[src/rtl/ray_dispatch_pkg.sv]
// Shared definitions for the ray dispatcher: FSM encoding, ray field layout
// and the default field count of a ray record.
package ray_dispatch_pkg;

  localparam int NFIELD = 13;

  // Field positions inside a packed ray record, field 0 at the LSB end.
  localparam int F_ORIGX = 0;
  localparam int F_ORIGY = 1;
  localparam int F_ORIGZ = 2;
  localparam int F_DIRX  = 3;
  localparam int F_DIRY  = 4;
  localparam int F_DIRZ  = 5;
  localparam int F_HITT  = 6;
  localparam int F_IDIRX = 7;
  localparam int F_IDIRY = 8;
  localparam int F_IDIRZ = 9;
  localparam int F_OODX  = 10;
  localparam int F_OODY  = 11;
  localparam int F_OODZ  = 12;

  typedef enum logic [1:0] {
    ST_IDLE  = 2'd0,
    ST_FETCH = 2'd1,
    ST_DRAIN = 2'd2,
    ST_DONE  = 2'd3
  } state_e;

  // Bit offset of a field inside a packed record of data_w-bit words.
  function automatic int field_lsb(input int field, input int data_w);
    return field * data_w;
  endfunction

endpackage

[src/rtl/ray_skid_fifo.sv]
// Two-entry FIFO that holds returned ray records (address + data) until the
// traversal stage accepts them. Head entry does not move while not popped.
module ray_skid_fifo #(
  parameter int W = 8
) (
  input  logic         clk_i,
  input  logic         rst_ni,
  input  logic         push_i,
  input  logic [W-1:0] data_i,
  input  logic         pop_i,
  output logic         valid_o,
  output logic [W-1:0] data_o,
  output logic [1:0]   count_o
);

  logic [W-1:0] mem_q [2];
  logic         wr_ptr_q;
  logic         rd_ptr_q;
  logic [1:0]   count_q;
  logic         do_push;
  logic         do_pop;

  assign do_push = push_i && (count_q != 2'd2);
  assign do_pop  = pop_i && (count_q != 2'd0);

  always_ff @(posedge clk_i) begin
    if (!rst_ni) begin
      mem_q[0] <= '0;
      mem_q[1] <= '0;
      wr_ptr_q <= 1'b0;
      rd_ptr_q <= 1'b0;
      count_q  <= 2'd0;
    end else begin
      if (do_push) begin
        mem_q[wr_ptr_q] <= data_i;
        wr_ptr_q        <= ~wr_ptr_q;
      end
      if (do_pop) begin
        rd_ptr_q <= ~rd_ptr_q;
      end
      count_q <= count_q + {1'b0, do_push} - {1'b0, do_pop};
    end
  end

  assign valid_o = (count_q != 2'd0);
  assign data_o  = mem_q[rd_ptr_q];
  assign count_o = count_q;

endmodule

[src/rtl/ray_dispatch.sv]
// Reads rays 0..ray_count-1 from the ray field RAMs and streams them, in
// index order, to the traversal stage over a valid/ready interface.
module ray_dispatch
  import ray_dispatch_pkg::*;
#(
  parameter int RAY_AW = 10,
  parameter int DATA_W = 32,
  parameter int NFIELD = ray_dispatch_pkg::NFIELD
) (
  input  logic                     clock,
  input  logic                     reset,
  input  logic                     start,
  input  logic [RAY_AW:0]          ray_count,
  output logic                     busy,
  output logic                     done,
  output logic                     mem_rd_en,
  output logic [RAY_AW-1:0]        mem_rd_addr,
  input  logic [NFIELD*DATA_W-1:0] mem_rd_data,
  output logic                     ray_valid,
  input  logic                     ray_ready,
  output logic [RAY_AW-1:0]        ray_id,
  output logic [NFIELD*DATA_W-1:0] ray_data,
  output state_e                   dbg_state_o
);

  // Handshake: a ray transfers on a cycle where ray_valid && ray_ready; while
  // ray_valid is high and ray_ready low, ray_id/ray_data hold their value and
  // ray_valid stays high.

  localparam int RW = NFIELD * DATA_W;
  localparam logic [RAY_AW:0] CNT_ONE = (RAY_AW+1)'(1);

  state_e              state_q, state_d;
  logic [RAY_AW:0]     count_q, count_d;
  logic [RAY_AW:0]     rd_cnt_q, rd_cnt_d;
  logic [RAY_AW:0]     pop_cnt_q, pop_cnt_d;
  logic                inflight_q;
  logic [RAY_AW-1:0]   inflight_addr_q;
  logic [1:0]          fifo_cnt;
  logic [2:0]          occ;
  logic                fifo_valid;
  logic                pop;
  logic                rd_ok;
  logic [RAY_AW+RW-1:0] fifo_dout;

  assign pop = fifo_valid && ray_ready;

  // Slots already claimed: stored entries plus the read whose data lands next
  // cycle, less the one leaving now. Two slots total, so a read needs occ < 2.
  assign occ   = {1'b0, fifo_cnt} + {2'b00, inflight_q} - {2'b00, pop};
  assign rd_ok = (state_q == ST_FETCH) && (rd_cnt_q < count_q) && (occ < 3'd2);

  always_ff @(posedge clock) begin
    if (!reset) begin
      state_q         <= ST_IDLE;
      count_q         <= '0;
      rd_cnt_q        <= '0;
      pop_cnt_q       <= '0;
      inflight_q      <= 1'b0;
      inflight_addr_q <= '0;
    end else begin
      state_q         <= state_d;
      count_q         <= count_d;
      rd_cnt_q        <= rd_cnt_d;
      pop_cnt_q       <= pop_cnt_d;
      inflight_q      <= rd_ok;
      inflight_addr_q <= rd_cnt_q[RAY_AW-1:0];
    end
  end

  always_comb begin
    state_d   = state_q;
    count_d   = count_q;
    rd_cnt_d  = rd_ok ? rd_cnt_q + CNT_ONE : rd_cnt_q;
    pop_cnt_d = pop ? pop_cnt_q + CNT_ONE : pop_cnt_q;
    case (state_q)
      ST_IDLE: begin
        if (start) begin
          count_d   = ray_count;
          rd_cnt_d  = '0;
          pop_cnt_d = '0;
          state_d   = (ray_count == '0) ? ST_DONE : ST_FETCH;
        end
      end
      ST_FETCH: if (rd_cnt_d == count_q) state_d = ST_DRAIN;
      ST_DRAIN: if (pop_cnt_d == count_q) state_d = ST_DONE;
      ST_DONE:  state_d = ST_IDLE;
      default:  state_d = ST_IDLE;
    endcase
  end

  always_comb begin
    busy      = (state_q != ST_IDLE);
    done      = (state_q == ST_DONE);
    mem_rd_en = rd_ok;
  end

  assign mem_rd_addr = rd_cnt_q[RAY_AW-1:0];
  assign dbg_state_o = state_q;

  ray_skid_fifo #(
    .W(RAY_AW + RW)
  ) u_fifo (
    .clk_i   (clock),
    .rst_ni  (reset),
    .push_i  (inflight_q),
    .data_i  ({inflight_addr_q, mem_rd_data}),
    .pop_i   (pop),
    .valid_o (fifo_valid),
    .data_o  (fifo_dout),
    .count_o (fifo_cnt)
  );

  assign ray_valid          = fifo_valid;
  assign {ray_id, ray_data} = fifo_dout;

endmodule

[config.mk]
export PLATFORM = ihp-sg13g2
export DESIGN_NAME = ray_dispatch
export DESIGN_NICKNAME = d
export VERILOG_FILES = /design/src/rtl/ray_dispatch_pkg.sv /design/src/rtl/ray_skid_fifo.sv /design/src/rtl/ray_dispatch.sv
export SDC_FILE = /design/constraint.sdc
export NUM_CORES = 1
export LEC_CHECK = 0
export BUFFER_PORTS_ARGS = -buffer_cell sg13g2_buf_2
export CAP_MARGIN = 15
export CORE_UTILIZATION = 28
export DETAILED_ROUTE_END_ITERATION = 8
export GPL_TIMING_DRIVEN = 1
export PLACE_DENSITY_LB_ADDON = 0.25
export SYNTH_ARGS = -nofsm -noshare
export SYNTH_HDL_FRONTEND = slang
export SYNTH_SLANG_ARGS = --single-unit
[constraint.sdc]
create_clock -name clock -period 2.38 [get_ports clock]
set_clock_uncertainty 0.1 [all_clocks]
set_input_delay 0 -clock clock [delete_from_list [all_inputs] [get_ports clock]]
set_output_delay 0 -clock clock [all_outputs]
set_load 0.1 [all_outputs]
==> impl_metrics.json, run 1 <==
{
  "post-route-period-util_pct": 98.4,
  "drive_gt1_share_pct": 15.7,
  "io_buffers": 872,
  "yosysTopAreaCellShare_pct": 59.2,
  "grt_pass1_wl_um": 304000,
  "grt.overflow.total": 0,
  "grt_start_max_net_pins": 17,
  "grt_pass1_vias": 39799,
  "rows": 136,
  "slew_violations": 0,
  "htree_levels": 5,
  "totalWireLength_um": 212000,
  "rsz0062_at_grt": "no",
  "hp-class": "reg -> reg",
  "n_tap_cell": 0,
  "crit_fanout": 7,
  "synth.avg_cell_area_um2": 18.2,
  "synthCells": 4112,
  "path_class": "in -> reg",
  "ios": 873,
  "nets": 7546,
  "syn_to_final_growth_pct": 58.9,
  "ant_nets": 0,
  "drc": 0,
  "period_needed_ps": 2340,
  "cts.path.max_buffers": 4,
  "die_h_um": 552,
  "setup_viol": 0,
  "worstReg2RegStart": "count_q[6]$_SDFFE_PN0P_",
  "metal4_length_um": 3290,
  "n_antenna_cell": 0,
  "worst_slew_pin_slew_ps": 441,
  "core-area_mm2": 0.265,
  "final_util_pct": 44.8,
  "p_per_area_mw_per_mm2": 414,
  "fin_tns_setup_ps": 0,
  "worstSetupStartpoint": "ray_ready",
  "drv_fanout": 1,
  "hpwl_um": 162000,
  "yosysTopAreaCell": "dfrbpq_1",
  "multi_input_area_mm2": 0.0253,
  "via_per_inst": 5.22,
  "cp.required_ps": 2600,
  "ys_warn_count": 1,
  "start_kind": "input pin",
  "nFillCells": 15359,
  "die_area_mm2": 0.304,
  "clk_latency_ps": 460,
  "leakagePower_nw": 10200,
  "gp_congestion": 0.606,
  "wl_metal3_um": 107000,
  "root_buffer": "buf_16",
  "final_common_cell": "dlygate4sd3_1",
  "track_usage_pct": 8.65,
  "vias": 37236,
  "ys_ff_latch": 903,
  "syn_area_mm2": 0.0747,
  "final_cell_mix": "dlygate4sd3_1, tiehi, dfrbpq_1",
  "cts_tree": "done",
  "dr.pass1.iters": 5,
  "fmax_mhz": 427,
  "crit_arrival_ps": 2560,
  "holdCritStartpoint": "inflight_addr_q[6]$_SDFF_PN0_",
  "path_clk_slew_ps": 20,
  "cts_sinks": 903,
  "violations": "fanout limit",
  "ff_latch_area_mm2": 0.0442,
  "grt_antenna_before_repair": 0,
  "ys_seq_area_share_pct": 59.2,
  "numCtsBuffers": 162,
  "endpoint_kind": "flop",
  "final_hold_viol_count": 0,
  "initial_core_util_pct": 28.2,
  "status": "finished, violations left",
  "maxCapViolCount": 0,
  "synth_top_cells_by_area": "dfrbpq_1, mux2_1, nand2_1",
  "irDropWorstVdd_mv": 15.6,
  "synth_cell_types": 36,
  "wl_metal2_um": 102000,
  "drt-initial-drc-count": 1722,
  "wl_per_cell_um": 29.7,
  "dieWidth_um": 552,
  "slew_headroom_pct": 82.4
}
cell type report:
type	instances	share of cell area, %
Inverter	443	2.03
Clock inverter	1	0.00458
Tie cell	903	5.52
Timing Repair Buffer	2286	27.1
Sequential cell	903	37.3
Clock buffer	177	6.76
Multi-Input combinational cell	2416	21.3
sequential cells by signal, indices dropped and copies added (netlist names), 2 cells and up, named ones only:
name,cells
count_q,11
dbg_state_o,2
inflight_addr_q,10
pop_cnt_q,11
rd_cnt_q,11
u_fifo.count_o,2
u_fifo.mem_q,852
final timing paths:
kind / to / slack, ps / cells after the start
worst max-delay path: dbg_state_o[1]$_SDFFE_PN0P_ / 40 / 13
worst min-delay path: u_fifo.mem_q[1][422]$_SDFFCE_PN0P_ / 170 / 2
worst max register to register: dbg_state_o[1]$_SDFFE_PN0P_ / 210 / 10
worst min register to register: u_fifo.mem_q[1][422]$_SDFFCE_PN0P_ / 170 / 2
per-layer routing:
| metal | track usage (%) | share of wire, % |
|---|---|---|
| Metal5 | 0 | 0.027 |
| Metal3 | 16.1 | 50 |
| Metal4 | 0.116 | 1.6 |
| Metal2 | 18.5 | 48 |
cells in the mapped netlist (all sizes together):
master and n:
or3 1, a221oi 7, or2 4, and3 3
or4 1, nor2b 11, tiehi 1, and2 17
o21ai 441, dfrbpq 903, nand3 25, inv 443
nor4 6, nand2 888, nand3b 2, xor2 16
nand2b 16, and4 3, buf 349, nor3 13
a21o 8, a22oi 431, xnor2 16, mux2 430
a21oi 26, nand4 7, nor2 44
worst max-delay path, cell delays in order:
cell and delay, ps:
dlygate4sd3_1 400, dlygate4sd3_1 470, buf_2 140, nand2_1 100, a221oi_1 170, buf_2 130
buf_1 110, nand2_2 90, a221oi_1 260, nand3_1 130, a221oi_1 190, nand4_1 190
a221oi_1 160
repair_timing:
action | CTS | global route
pin swaps | 0 | 1
hold buffers | 863 | 55
resized for setup | 1 | 3
hold endpoints to repair | 869 | 79
setup buffers | 0 | 5
endpoints found under the setup margin | 8 | 94
cells by family after synthesis:
kind of cell | Yosys count | synth area share (%)
AOI/OAI and AO/OA | 913 | 12.2
buffers and inverters | 792 | 6.94
muxes | 430 | 10.4
and+or+nand+nor | 1041 | 10.5
xor gates and xnor gates | 32 | 0.622
DFF | 903 | 59.2
other | 1 | 0.00972
metrics by stage:
stage	setup slack, ps	hold slack (ps)	power (W)	instances	area (um^2)
floorplan	229	-4.43	0.0287	5014	81300
global placement	155	69.2	0.0322	6026	95600
detailed placement	123	70.1	0.0323	6028	95600
CTS	94.9	1.19	0.0492	7069	118000
global route	12.5	-11.2	0.0507	7129	119000
finish	37.2	174	0.0492	7129	119000
power breakdown:
group | internal (W) | switching [W]
sequential | 0.0222 | 0.000422
combinational | 0.00413 | 0.00644
clock | 0.0108 | 0.00516
(Power assumes the default switching activity.)
==> inputs of run 2 (changes only) <==
--- a/config.mk
+++ b/config.mk
@@ -7,6 +7,8 @@
 export LEC_CHECK = 0
 export BUFFER_PORTS_ARGS = -buffer_cell sg13g2_buf_2
 export CAP_MARGIN = 15
+export CELL_PAD_IN_SITES_DETAIL_PLACEMENT = 2
+export CELL_PAD_IN_SITES_GLOBAL_PLACEMENT = 2
 export CORE_UTILIZATION = 28
 export DETAILED_ROUTE_END_ITERATION = 8
 export GPL_TIMING_DRIVEN = 1
==> impl_metrics.json, run 2 (synthesis gave the netlist of run 1 again) <==
{
  "largest_reg_flops": 852,
  "drv_fanout": 1,
  "setup_ws_ps": 233,
  "clk_latency_ps": 420,
  "wl_per_cell_um": 34.4,
  "drc": 0,
  "initial_core_util_pct": 28.2,
  "setup_viol": 0,
  "crit_fanout": 8,
  "dieWidth_um": 552,
  "grt_pass1_vias": 43110,
  "dr.pass1.iters": 5,
  "nets": 7493,
  "cts_tree": "done",
  "htree_levels": 5,
  "path_clk_slew_ps": 30,
  "n_tap_cell": 0,
  "grt.overflow.total": 0,
  "leakagePower_nw": 10200,
  "slew_headroom_pct": 83.1,
  "drt-initial-drc-count": 1513,
  "wl_metal3_um": 114000,
  "final_cell_mix": "dfrbpq_1, tiehi, buf_2",
  "p_per_area_mw_per_mm2": 427,
  "gp_congestion": 0.586,
  "fin_tns_setup_ps": 0,
  "slew_violations": 0,
  "endpoint_kind": "flop",
  "hp-class": "in -> reg",
  "grt_pass1_wl_um": 354000,
  "die_area_mm2": 0.304,
  "track_usage_pct": 10.1,
  "core-area_mm2": 0.265,
  "grt_start_max_net_pins": 17,
  "period_needed_ps": 2150,
  "rsz0062_at_grt": "no",
  "grt_antenna_before_repair": 2,
  "final_hold_viol_count": 0,
  "start_kind": "flop",
  "ios": 873,
  "cts_sinks": 903,
  "vias": 37867,
  "rows": 136,
  "totalWireLength_um": 244000,
  "maxCapViolCount": 0,
  "drive_gt1_share_pct": 16.0,
  "cts_resized": 0,
  "via_per_inst": 5.35,
  "wl_metal2_um": 127000,
  "root_buffer": "buf_16",
  "regMostFlops": "u_fifo.mem_q",
  "crit_arrival_ps": 2350,
  "cp.required_ps": 2580,
  "fmax_mhz": 466,
  "numCtsBuffers": 162,
  "irDropWorstVdd_mv": 22.5,
  "place_ws_ps": 121,
  "metal4_length_um": 3440,
  "syn_to_final_growth_pct": 51.4,
  "violations": "fanout limit",
  "post-route-period-util_pct": 90.2,
  "ant_nets": 0,
  "cts.path.max_buffers": 4,
  "worst_slew_pin_slew_ps": 424,
  "io_buffers": 872,
  "status": "finished, violations left",
  "path_class": "reg -> reg",
  "die_h_um": 552,
  "hpwl_um": 180000,
  "r2r_slack_ps": 230
}
==> run 2: worst paths after layout <==
path,depth (start not counted),startpoint,end
max,7,dbg_state_o[0]$_SDFFE_PN0P_,count_q[10]$_SDFFE_PN0P_
min,4,ray_count[1],count_q[1]$_SDFFE_PN0P_
max reg2reg,7,dbg_state_o[0]$_SDFFE_PN0P_,count_q[10]$_SDFFE_PN0P_
min reg2reg,2,inflight_addr_q[7]$_SDFF_PN0_,u_fifo.mem_q[1][423]$_SDFFCE_PN0P_
==> run 2: worst max-delay path, stage by stage (launching register included) <==
cell and delay (ps):
dfrbpq_1 170, buf_1 170, nor2_1 360, buf_1 240
nand3_1 120, dlygate4sd3_1 410, a21oi_1 70, dlygate4sd3_1 380
==> run 2: where the power goes <==
group / switching (W) / internal [W] / total [W]
logic: 0.00645 / 0.00314 / 0.00958
registers: 0.000440 / 0.0222 / 0.0226
clock network: 0.00523 / 0.0108 / 0.0161
total: 0.0121 / 0.0361 / 0.0483
==> run 2: area by class of cell <==
| cell class | count | area, um^2 |
|---|---|---|
| clock buffers | 177 | 8030 |
| tie cells | 903 | 6550 |
| clock inverters | 1 | 5.44 |
| fillers | 16989 | 152000 |
| repair buffers | 2233 | 26600 |
| inverters | 443 | 2410 |
| diodes | 1 | 5.44 |
| multi-input cells | 2416 | 25300 |
| flip-flops and latches | 903 | 44200 |
==> run 2: stage by stage <==
step / area (um^2) / total power [W] / cells / util, % / hold slack (ps)
final: 113000 / 0.0483 / 7077 / 42.6 / 157
after global routing: 113000 / 0.0497 / 7077 / 42.6 / 33.8
after CTS: 113000 / 0.0484 / 7075 / 42.6 / 33.4
after detailed placement: 91000 / 0.0313 / 6035 / 34.3 / 73.7
after global placement: 90900 / 0.0313 / 6034 / 34.3 / 69.6
after floorplan: 81300 / 0.0287 / 5014 / - / -4.43
==> run 2: routing by layer <==
layer | track usage [%] | part of all wire, % | vias up
Metal1 | - | - | 19535
Metal2 | 23.6 | 52 | 17928
Metal3 | 17.1 | 47 | 396
Metal4 | 0.200 | 1.4 | 8
Metal5 | 0 | 0.021 | -
==> run 2: repair_timing <==
| action | CTS | global route |
|---|---|---|
| hold buffers | 862 | 0 |
| endpoints found under the setup margin | 0 | 2 |
| setup buffers | 0 | 1 |
| hold endpoints to repair | 858 | 0 |
==> inputs of run 3 (changes only) <==
--- a/config.mk
+++ b/config.mk
@@ -12,7 +12,9 @@
 export CORE_UTILIZATION = 28
 export DETAILED_ROUTE_END_ITERATION = 8
 export GPL_TIMING_DRIVEN = 1
+export HOLD_SLACK_MARGIN = 0.02
 export PLACE_DENSITY_LB_ADDON = 0.25
+export REMOVE_ABC_BUFFERS = 1
 export SYNTH_ARGS = -nofsm -noshare
 export SYNTH_HDL_FRONTEND = slang
 export SYNTH_SLANG_ARGS = --single-unit
==> impl_metrics.json, run 3 (synthesis gave the netlist of run 1 again) <==
{
  "wl_per_cell_um": 34.5,
  "numCtsBuffers": 162,
  "place_ws_ps": 163,
  "dr.pass1.iters": 5,
  "r2r-end": "u_fifo.mem_q[1][193]$_SDFFCE_PN0P_",
  "syn_to_final_growth_pct": 54.0,
  "reg2reg_depth": 11,
  "ant_nets": 0,
  "drv_fanout": 1,
  "via_per_inst": 5.32,
  "rows": 136,
  "drive_gt1_share_pct": 16.0,
  "cts_tree": "done",
  "n_tap_cell": 0,
  "clk_latency_ps": 420,
  "regMostFlops": "u_fifo.mem_q",
  "final_area_mm2": 0.115,
  "track_usage_pct": 10.1,
  "gp_congestion": 0.555,
  "worst-path-buf-inv": 6,
  "max_stage_delay_ps": 390,
  "cts.path.max_buffers": 4,
  "irDropWorstVdd_mv": 11.7,
  "grt_pass1_vias": 42859,
  "status": "finished, violations left",
  "crit_chain": "inv_1, nand2_1, nand3_1, nor2_1, buf_8, buf_4, buf_1, buf_1, nand2_1, o21ai_1, dlygate4sd3_1",
  "wl_metal2_um": 131000,
  "final_hold_viol_count": 0,
  "worstReg2RegStart": "u_fifo.count_o[0]$_SDFF_PN0_",
  "fmax_mhz": 471,
  "root_buffer": "buf_16",
  "ios": 873,
  "cp_top_family": "buffers and inverters",
  "grt_antenna_before_repair": 1,
  "n_antenna_cell": 0,
  "final_common_cell": "tiehi",
  "final_cell_mix": "tiehi, dfrbpq_1, nand2_1",
  "die_area_mm2": 0.304,
  "largest_reg_flops": 852,
  "path_class": "reg -> reg",
  "hp-class": "in -> reg",
  "slew_violations": 0,
  "worstSetupStartpoint": "u_fifo.count_o[0]$_SDFF_PN0_",
  "htree_levels": 5,
  "slowest_stage": "dlygate4sd3_1",
  "core-area_mm2": 0.265,
  "slew_headroom_pct": 87.9,
  "p_per_area_mw_per_mm2": 424,
  "period_needed_ps": 2120,
  "totalWireLength_um": 245000,
  "worst_slew_pin_slew_ps": 304,
  "post-route-period-util_pct": 89.2,
  "nets": 7512,
  "whs_endpoint": "u_fifo.mem_q[0][155]$_SDFFCE_PN0P_",
  "rsz0062_at_grt": "no",
  "cp.required_ps": 2580,
  "wl_metal3_um": 111000,
  "r2r_slack_ps": 260,
  "io_buffers": 872,
  "die_h_um": 552,
  "hold-path-cell-count": 4,
  "place_area_mm2": 0.0927,
  "metal4_length_um": 2990,
  "violations": "fanout limit",
  "path_clk_slew_ps": 20,
  "drt-initial-drc-count": 1629,
  "initial_core_util_pct": 28.2,
  "grt_start_max_net_pins": 17,
  "crit_fanout": 8,
  "crit_arrival_ps": 2330,
  "setup_ws_ps": 256,
  "hpwl_um": 178000,
  "setup_viol": 0,
  "grt_pass1_wl_um": 355000,
  "vias": 37763,
  "start_kind": "flop",
  "cts_sinks": 903,
  "drc": 0,
  "holdCritStartpoint": "mem_rd_data[155]",
  "leakagePower_nw": 10200,
  "endpoint_kind": "flop",
  "fin_tns_setup_ps": 0,
  "grt.overflow.total": 0,
  "dieWidth_um": 552,
  "maxCapViolCount": 0
}
## run 3: metrics by stage
stage	hold slack, ps	std cells	power [W]	utilization, %
floorplan	-8.72	4665	0.0311	-
detailed placement	74.1	6043	0.0317	35.0
finish	115	7095	0.0488	43.4
global placement	68.1	6043	0.0317	35.0
CTS	20.1	7094	0.0488	43.4
global route	51.6	7095	0.0502	43.4
## run 3: timing repair
action,CTS,global route
endpoints found under the setup margin,0,26
resized for setup,0,1
setup buffers,0,1
hold endpoints to repair,858,0
hold buffers,873,0
## run 3: worst reg2reg max path, stage by stage (launching register included)
cell           delay (ps)
dfrbpq_1              240
inv_1                  90
nand2_1                80
nand3_1               130
nor2_1                150
buf_8                 160
buf_4                 160
buf_1                 180
buf_1                 200
nand2_1                90
o21ai_1                50
dlygate4sd3_1         390
## run 3: worst max-delay path by stage
stage | endpoint | cells past startpoint
floorplan | u_fifo.mem_q[1][0]$_SDFFCE_PN0P_ | 6
global placement | dbg_state_o[1]$_SDFFE_PN0P_ | 9
detailed placement | dbg_state_o[1]$_SDFFE_PN0P_ | 9
CTS | ray_data[252] | 5
global route | u_fifo.mem_q[1][193]$_SDFFCE_PN0P_ | 11
finish | u_fifo.mem_q[1][193]$_SDFFCE_PN0P_ | 11
## run 3: final cells by class
class | count | area [um^2]
clock inverter | 1 | 5.44
tie | 903 | 6550
timing repair buffer | 2252 | 28500
multi-input combinational | 2416 | 25300
sequential | 903 | 44200
fill | 16844 | 150000
clock buffer | 177 | 8030
inverter | 443 | 2410
## run 3: per-layer routing
metal   vias to the layer above  global-route usage (%)  share of wire [%]
Metal1                    19574                       -                  -
Metal2                    17852                    24.4                 54
Metal3                      335                    16.7                 45
Metal4                        2                  0.0974                1.2
Metal5                        -                       0             0.0086
## run 3: power breakdown
group / switching, W / internal (W)
Sequential: 0.000453 / 0.0222
Clock: 0.00530 / 0.0108
Combinational: 0.00650 / 0.00350
